==> config.mk <==
export PLATFORM = asap7
export DESIGN_NAME = pad_mux_ctrl
export DESIGN_NICKNAME = d
export VERILOG_FILES = /design/src/rtl/pad_mux_ctrl.sv
export SDC_FILE = /design/constraint.sdc
export NUM_CORES = 1
export LEC_CHECK = 0
export BUFFER_PORTS_ARGS = -buffer_cell BUFx4_ASAP7_75t_R
export CAP_MARGIN = 20
export CELL_PAD_IN_SITES_DETAIL_PLACEMENT = 1
export CELL_PAD_IN_SITES_GLOBAL_PLACEMENT = 2
export CORE_ASPECT_RATIO = 2
export CORE_MARGIN = 2
export CORE_UTILIZATION = 36
export CORNER = WC
export DETAILED_ROUTE_END_ITERATION = 8
export GPL_ROUTABILITY_DRIVEN = 0
export GPL_TIMING_DRIVEN = 0
export MAX_ROUTING_LAYER = M5
export PLACE_DENSITY = 0.9
export SLEW_MARGIN = 10
export SYNTH_ARGS = -nofsm -noshare
export SYNTH_HDL_FRONTEND = slang
export SYNTH_SLANG_ARGS = --single-unit
==> constraint.sdc <==
# times in ps, capacitances in fF
create_clock -name clk_i -period 760 [get_ports clk_i]
set_input_delay 76 -clock clk_i [delete_from_list [all_inputs] [get_ports clk_i]]
set_output_delay 76 -clock clk_i [all_outputs]
set_load 0.5 [all_outputs]
==> src/rtl/pad_mux_ctrl.sv <==
// Per-pad ownership controller for shared I/O pads: sequences GPIO <-> alternate-function
// handover through a tri-stated dead time so two drivers never fight on a pad.
module pad_mux_ctrl #(
    parameter int unsigned NPADS    = 5,
    parameter int unsigned DEAD_CYC = 4
) (
    input  logic             clk_i,
    input  logic             rst_ni,
    input  logic             mux_lock,
    input  logic [NPADS-1:0] alt_en,
    input  logic [NPADS-1:0] alt_o,
    input  logic [NPADS-1:0] alt_oe,
    input  logic [NPADS-1:0] gpio_o,
    input  logic [NPADS-1:0] gpio_oe,
    input  logic [NPADS-1:0] pad_in,
    output logic [NPADS-1:0] pad_out,
    output logic [NPADS-1:0] pad_oeb,
    output logic [NPADS-1:0] gpio_i,
    output logic [NPADS-1:0] alt_i,
    output logic [NPADS-1:0] alt_own,
    output logic [NPADS-1:0] busy
);

    localparam int unsigned CW = $clog2(DEAD_CYC + 1);

    typedef enum logic [1:0] {
        S_GPIO = 2'd0,
        S_DEAD = 2'd1,
        S_ALT  = 2'd2
    } state_e;

    state_e          state_q [NPADS];
    state_e          state_d [NPADS];
    logic [CW-1:0]   cnt_q   [NPADS];
    logic [CW-1:0]   cnt_d   [NPADS];

    logic [NPADS-1:0] pad_out_d;
    logic [NPADS-1:0] pad_oeb_d;
    logic [NPADS-1:0] alt_own_d;
    logic [NPADS-1:0] busy_d;

    // State, dead-time counters and registered pad outputs
    always_ff @(posedge clk_i or negedge rst_ni) begin
        if (!rst_ni) begin
            for (int i = 0; i < NPADS; i++) begin
                state_q[i] <= S_GPIO;
                cnt_q[i]   <= '0;
            end
            pad_out <= '0;
            pad_oeb <= '1;
            alt_own <= '0;
            busy    <= '0;
        end else begin
            for (int i = 0; i < NPADS; i++) begin
                state_q[i] <= state_d[i];
                cnt_q[i]   <= cnt_d[i];
            end
            pad_out <= pad_out_d;
            pad_oeb <= pad_oeb_d;
            alt_own <= alt_own_d;
            busy    <= busy_d;
        end
    end

    // Next state: the lock only blocks leaving a stable owner, never an active dead time
    always_comb begin
        for (int i = 0; i < NPADS; i++) begin
            state_d[i] = state_q[i];
            cnt_d[i]   = cnt_q[i];
            case (state_q[i])
                S_GPIO: begin
                    if (alt_en[i] && !mux_lock) begin
                        state_d[i] = S_DEAD;
                        cnt_d[i]   = CW'(DEAD_CYC - 1);
                    end
                end
                S_ALT: begin
                    if (!alt_en[i] && !mux_lock) begin
                        state_d[i] = S_DEAD;
                        cnt_d[i]   = CW'(DEAD_CYC - 1);
                    end
                end
                S_DEAD: begin
                    if (cnt_q[i] != '0) begin
                        cnt_d[i] = cnt_q[i] - CW'(1);
                    end else begin
                        state_d[i] = alt_en[i] ? S_ALT : S_GPIO;
                    end
                end
                default: begin
                    state_d[i] = S_GPIO;
                    cnt_d[i]   = '0;
                end
            endcase
        end
    end

    // Pad drive follows the state being entered, with data sampled on the same edge
    always_comb begin
        pad_out_d = '0;
        pad_oeb_d = '1;
        alt_own_d = '0;
        busy_d    = '0;
        for (int i = 0; i < NPADS; i++) begin
            case (state_d[i])
                S_GPIO: begin
                    pad_out_d[i] = gpio_o[i];
                    pad_oeb_d[i] = ~gpio_oe[i];
                end
                S_ALT: begin
                    pad_out_d[i] = alt_o[i];
                    pad_oeb_d[i] = ~alt_oe[i];
                    alt_own_d[i] = 1'b1;
                end
                S_DEAD: begin
                    busy_d[i] = 1'b1;
                end
                default: begin
                    busy_d[i] = 1'b0;
                end
            endcase
        end
    end

    assign gpio_i = pad_in;
    assign alt_i  = pad_in;

endmodule

==> reports/metrics.yaml, run 1 <==
sta:
  finClkSkew_ps: 4.85
  fin_setup_tns_ps: 0
  hold_viol: 0
  drv_slew: 0
  fmax_mhz: 2580
  worst_pin_slew_ps: 151
  finalCriticalPeriod_ps: 388
  max_slew_margin: 0.529
  setup_violations: 0
  rsz0062_at_grt: "false"
  finalCritPeriodShare: 0.511
cells_and_area:
  final_cell_area_um2: 40.6
  fin_cells: 409
  register_area_um2: 13.3
  fin_nets: 348
  antenna_cells: 0
  multiInputGateArea_um2: 12.4
  fin_util: 0.503
  syn_to_final_growth_pct: 35.7
  drive_gt1_frac: 0.448
  final_common_cell: "BUFx4"
  fillers: 585
  final_cell_mix: "62 x BUFx4, 35 x INVx1, 35 x DFFASRHQNx1, 35 x TIEHIx1, 20 x OR3x1"
clock_network:
  cts-root-buf: "BUFx4"
  path_clk_slew_ps: 33
  cts_setup_buffers: 0
  cts_tree: "done"
  cts_sinks: 35
  numCtsBuffers: 5
  cts_resized: 0
  clk-insertion-delay-late_ps: 79
  cts_max_level: 2
  ctsLongestPathBuffers: 2
  hold_buffers: 0
run:
  drv_cap: 0
power_and_ir_drop:
  p_per_area_mw_per_mm2: 5520
  intPower_mw: 0.146
  p_leak_nw: 434
  pwr-share-clk: 0.111
  p_sw_mw: 0.0781
  ir_drop_mv: 1.16
  switching_share: 0.348
  p_seq_frac: 0.377
  combPwrFrac: 0.512
floorplanning:
  die_x_um: 10.4
  core_um2: 80.9
  row_count: 47
  dieArea_um2: 177
  io_pins: 63
  start_util: 0.370
  dieHeight_um: 16.9
setup_path:
  cp_max_fo: 6
  cp-start-kind: "flip-flop"
  crit_arrival_ps: 443
  ff2ff_setup_slack_ps: 372
  cp-end-kind: "flip-flop"
  rr_startpoint: "cnt_q[9]$_DFFE_PN0P_"
  cp.required_ps: 815
  critPathKind: "reg -> reg"
  crit_start: "cnt_q[9]$_DFFE_PN0P_"
yosys:
  synth_fa_ha_area_frac: 0
  synth.avg_cell_area_um2: 0.138
  synth_comb_area_leader: "compound AO/OA/AOI/OAI gates"
  syn_inst: 217
  synth_compound_gate_area_share: 0.209
  synthXorXnorAreaFrac: 0.0268
  ys_seq_area_frac: 0.443
  synth_cell_types: 24
  yosysWarnings: 1
  synth_area_um2: 29.9
  ys_seq_elements: 35
  yosys.area_share.simple: 0.179
routing:
  drtAntennaViolNets: 0
  wl_per_cell_um: 1.73
  first_iter_violations: 36
  drc: 0
  drtPass1Iterations: 3
  num_vias: 2254
  routed_via_density: 5.51
  wl_um: 707
place:
  dp.cells: 402
  dp_hpwl_um: 589
  port-buffer-count: 57
  placedInstanceArea_um2: 40.0
min_path:
  min_path_type: "in -> async"
global_route:
  grt_pass1_wl_um: 1120
  grt_pass1_vias: 2344
  grt_max_degree: 36
  grt-ovfl-total: 0
  gr-usage-all-layers: 0.0658
status:
  status: "finished clean"
power groups by stage:
stage	Clock, mW	Sequential, mW	Combinational, mW
floorplan	0	0.0828	0.0827
global route	0.0269	0.0863	0.122
detailed placement	0	0.0859	0.116
global placement	0	0.0855	0.114
CTS	0.0257	0.0847	0.116
finish	0.0249	0.0847	0.115
per-stage QoR:
| step | hold WS (ps) | setup WS (ps) | power, mW |
|---|---|---|---|
| 6_report | 9.80 | 372 | 0.224 |
| 3_5_place_dp | 88.2 | 379 | 0.202 |
| 2_1_floorplan | 33.2 | 399 | 0.165 |
| 5_1_grt | 8.38 | 367 | 0.235 |
| 4_1_cts | 16.3 | 375 | 0.227 |
| 3_3_place_gp | 87.2 | 381 | 0.200 |
kinds of logic after synthesis:
family / after synthesis
and+or+nand+nor: 55
other: 1
AOI/OAI and AO/OA: 55
xor gates and xnor gates: 5
DFF: 35
buffers and inverters: 66
flip-flops by register name, indices dropped and copies added (netlist names):
signal and cells:
cnt_q 15, alt_own 5, pad_oeb 5, pad_out 5
state_q 5
worst max-delay path: stages, from the launching register on:
cell         delay (ps)
DFFASRHQNx1         117
AND3x1               53
AND4x2               67
OR2x2                38
BUFx6f               22
AO32x1               38
BUFx3                27
final timing paths:
kind,end,cells after the start
setup / recovery,pad_out[1]$_DFF_PN0_,6
hold / removal,cnt_q[11]$_DFFE_PN0P_,1
setup reg to reg,pad_out[1]$_DFF_PN0_,6
hold reg to reg,cnt_q[11]$_DFFE_PN0P_,1
max in group asynchronous,pad_oeb[3]$_DFF_PN1_,1
min in group clk_i,pad_oeb[4]$_DFF_PN1_,3
area by class of cell:
| cell class | instances | area share |
|---|---|---|
| inverters | 45 | 0.0552 |
| clock inverters | 1 | 0.00179 |
| tie cells | 35 | 0.0377 |
| repair buffers | 57 | 0.143 |
| plain buffers | 21 | 0.0484 |
| multi-input cells | 115 | 0.306 |
| flip-flops and latches | 35 | 0.326 |
| well taps | 94 | 0.0674 |
| clock buffers | 6 | 0.0143 |
metal layers:
metal | part of all wire | wire, um | global-route usage | vias up
M7 | 0 | 0 | - | -
M6 | 0 | 0 | - | 0
M5 | 0.061 | 43 | 0.0241 | 0
M4 | 0.11 | 78 | 0.0292 | 35
M3 | 0.53 | 374 | 0.114 | 109
M2 | 0.30 | 211 | 0.0781 | 1241
M1 | - | - | - | 869
cell usage after synthesis:
library cell   n  area (um2)
AO32x1         5       0.583
OA21x2        10        1.02
INVx4          4       0.350
AND4x2         6       0.700
OR3x1         20        1.75
BUFx2         11       0.802
AO21x1         5       0.437
XOR2x2         5       0.802
OA22x2         5       0.729
NOR3x1         5       0.802
TIEHIx1        1      0.0437
BUFx6f         5       0.729
NAND2x1        5       0.437
INVx2          5       0.292
OAI21x1       15        1.75
OR2x2          5       0.437
AOI21x1        5       0.583
DFFASRHQNx1   35        13.3
INVx1         35        1.53
AND3x1         9       0.787
AND2x2         5       0.437
OA211x2       10        1.17
INVx3          1      0.0729
BUFx3          5       0.437
Note: power is estimated with default switching activity, not from simulation.
==> run 2: changes to the inputs <==
--- a/config.mk
+++ b/config.mk
@@ -11,13 +11,13 @@
 export CELL_PAD_IN_SITES_GLOBAL_PLACEMENT = 2
 export CORE_ASPECT_RATIO = 2
 export CORE_MARGIN = 2
-export CORE_UTILIZATION = 36
+export CORE_UTILIZATION = 31
 export CORNER = WC
 export DETAILED_ROUTE_END_ITERATION = 8
 export GPL_ROUTABILITY_DRIVEN = 0
 export GPL_TIMING_DRIVEN = 0
 export MAX_ROUTING_LAYER = M5
-export PLACE_DENSITY = 0.9
+export PLACE_DENSITY = 0.83
 export SLEW_MARGIN = 10
 export SYNTH_ARGS = -nofsm -noshare
 export SYNTH_HDL_FRONTEND = slang
==> constraint.sdc (replaced) <==
# times in ps, capacitances in fF
create_clock -name clk_i -period 336 [get_ports clk_i]
set_input_delay 33.6 -clock clk_i [delete_from_list [all_inputs] [get_ports clk_i]]
set_output_delay 33.6 -clock clk_i [all_outputs]
set_load 0.5 [all_outputs]
==> run 2 against run 1 <==
  * The run now ends with setup timing unresolved
  * Count of clock-buffer cells in the layout rose by 2
  * Combinational power rose to 2.9 times the previous value
  * Critical path depth fell by 1
  * Sequential power rose by 100%
  * Worst setup slack got worse by 380 ps
  * Sequential cell count did not move
  * Clock skew fell by 0.41 ps
  * Non-clock buffer count rose by 63
  * Utilization fell by 0.65 points
  * Largest power group unchanged
  * Highest routed layer unchanged
==> reports/metrics.yaml, run 2 (synthesis results as in run 1) <==
sta:
  max_slew_margin: 0.651
  drv_slew: 0
  finalCriticalPeriod_ps: 346
  worst_pin_slew_ps: 112
  hold_viol: 0
  worst_slack_ps: -10.1
  finalCritPeriodShare: 1.03
  fmax_mhz: 2890
  setup_violations: 5
  rsz0062_at_grt: "true"
  fin_hold_ws_ps: 11.1
  finClkSkew_ps: 4.45
status:
  status: "finished, violations left"
  violations: "setup timing"
setup_path:
  crit_chain: "BUFx3 > XOR2x2 > OR3x1 > NAND2x1 > OA21x2"
  cp_slowest_cell: "DFFASRHQNx1"
  cp-start-kind: "flip-flop"
  cp.required_ps: 390
  cp_max_fo: 3
  slowest_delay_ps: 120
  critPathKind: "reg -> reg"
  crit_arrival_ps: 400
  cp-end-kind: "flip-flop"
cells_and_area:
  largest_reg_flops: 15
  largest-register: "cnt_q"
  fin_nets: 411
  fin_util: 0.496
  final_cell_mix: "64 x BUFx2, 62 x BUFx4, 35 x INVx1, 35 x DFFASRHQNx1, 35 x TIEHIx1"
  antenna_cells: 0
  fin_cells: 479
  syn_to_final_growth_pct: 53.4
  drive_gt1_frac: 0.541
  final_common_cell: "BUFx2"
clock_network:
  cts-root-buf: "BUFx4"
  cts_tree: "done"
  ctsLongestPathBuffers: 2
  cts_max_level: 2
  numCtsBuffers: 5
  path_clk_slew_ps: 32
  clk-insertion-delay-late_ps: 79
  cts_sinks: 35
global_route:
  grt_max_degree: 27
  gr-usage-all-layers: 0.0664
  grt_pass1_vias: 2613
  grt_pass1_wl_um: 1260
  grt-ovfl-total: 0
floorplanning:
  row_count: 50
  start_util: 0.323
  die_x_um: 10.9
  io_pins: 63
  dieArea_um2: 196
  core_um2: 92.6
  dieHeight_um: 17.9
routing:
  first_iter_violations: 29
  drc: 0
  wl_um: 799
  num_vias: 2480
  wl_per_cell_um: 1.67
  drtPass1Iterations: 3
  routed_via_density: 5.18
  drtAntennaViolNets: 0
run:
  drv_cap: 0
min_path:
  min_path_type: "in -> reg"
place:
  dp_hpwl_um: 593
  dp.cells: 408
  port-buffer-count: 57
  preCtsSetupSlack_ps: -39.7
power_and_ir_drop:
  ir_drop_mv: 2.90
  p_per_area_mw_per_mm2: 12400
  p_leak_nw: 538
==> run 2: cell types whose count changed in the layout (fill, tap and decap cells not counted) <==
cell    delta
BUFx10     +1
BUFx2     +52
BUFx3      +9
BUFx4f     +1
BUFx6f     +2
INVx3      -1
==> run 2: timing repair <==
| item | CTS | global route |
|---|---|---|
| pin swaps | 29 | 5 |
| setup endpoints to repair | 5 | 14 |
| setup buffers | 45 | 11 |
| hold buffers | 11 | 1 |
| resized for setup | 2 | 2 |
| endpoints found under the hold margin | 43 | 1 |
==> run 2: cell type report <==
cell class | instances | area [um2]
buffer | 17 | 1.62
timing repair buffer | 124 | 11.1
sequential | 35 | 13.3
tap | 100 | 2.92
multi-input combinational | 115 | 12.4
fill | 675 | 46.6
clock buffer | 8 | 0.860
inverter | 45 | 2.25
tie | 35 | 1.53
==> run 2: power breakdown <==
| part | switching, mW | total [mW] | leakage [nW] | internal, mW |
|---|---|---|---|---|
| sequential | 0.0240 | 0.172 | 81.7 | 0.147 |
| clock | 0.0321 | 0.0674 | 14.4 | 0.0352 |
| combinational | 0.135 | 0.331 | 442 | 0.196 |
| total | 0.191 | 0.570 | 538 | 0.378 |
==> run 2: worst max-delay path, delay by kind of cell (launching register included) <==
kind,cells,cell delay (ps)
buf+inv,1,46
simple gates,2,78
xor+xnor,1,43
flops,1,120
compound gates,1,35
==> run 2: layer usage <==
layer	GRT usage	wire length [um]	vias up
M1	-	-	996
M2	0.0761	231	1347
M3	0.121	444	110
M4	0.0269	84	27
M5	0.0221	38	0
M6	-	0	0
M7	-	0	-
==> run 2: final timing paths <==
kind                                  startpoint                     to  slack, ps  cells past startpoint
max                         alt_own[1]$_DFF_PN0_   pad_oeb[1]$_DFF_PN1_        -10                      5
min                                    alt_oe[0]   pad_oeb[0]$_DFF_PN1_         11                      4
max reg2reg                 alt_own[1]$_DFF_PN0_   pad_oeb[1]$_DFF_PN1_        -10                      5
min reg2reg                cnt_q[14]$_DFFE_PN0P_  cnt_q[14]$_DFFE_PN0P_        107                      2
max in group asynchronous                 rst_ni  cnt_q[13]$_DFFE_PN0P_        220                      4
min in group asynchronous                 rst_ni   cnt_q[0]$_DFFE_PN0P_         14                      3
==> run 2: through the flow <==
step | power, mW | cell area, um2 | setup TNS (ps)
3_3_place_gp | 0.453 | 40.2 | -177
2_1_floorplan | 0.374 | 31.4 | -95.9
4_1_cts | 0.565 | 45.1 | -78.8
3_5_place_dp | 0.456 | 40.2 | -189
5_1_grt | 0.595 | 45.9 | -88.0
6_report | 0.570 | 45.9 | -33.4
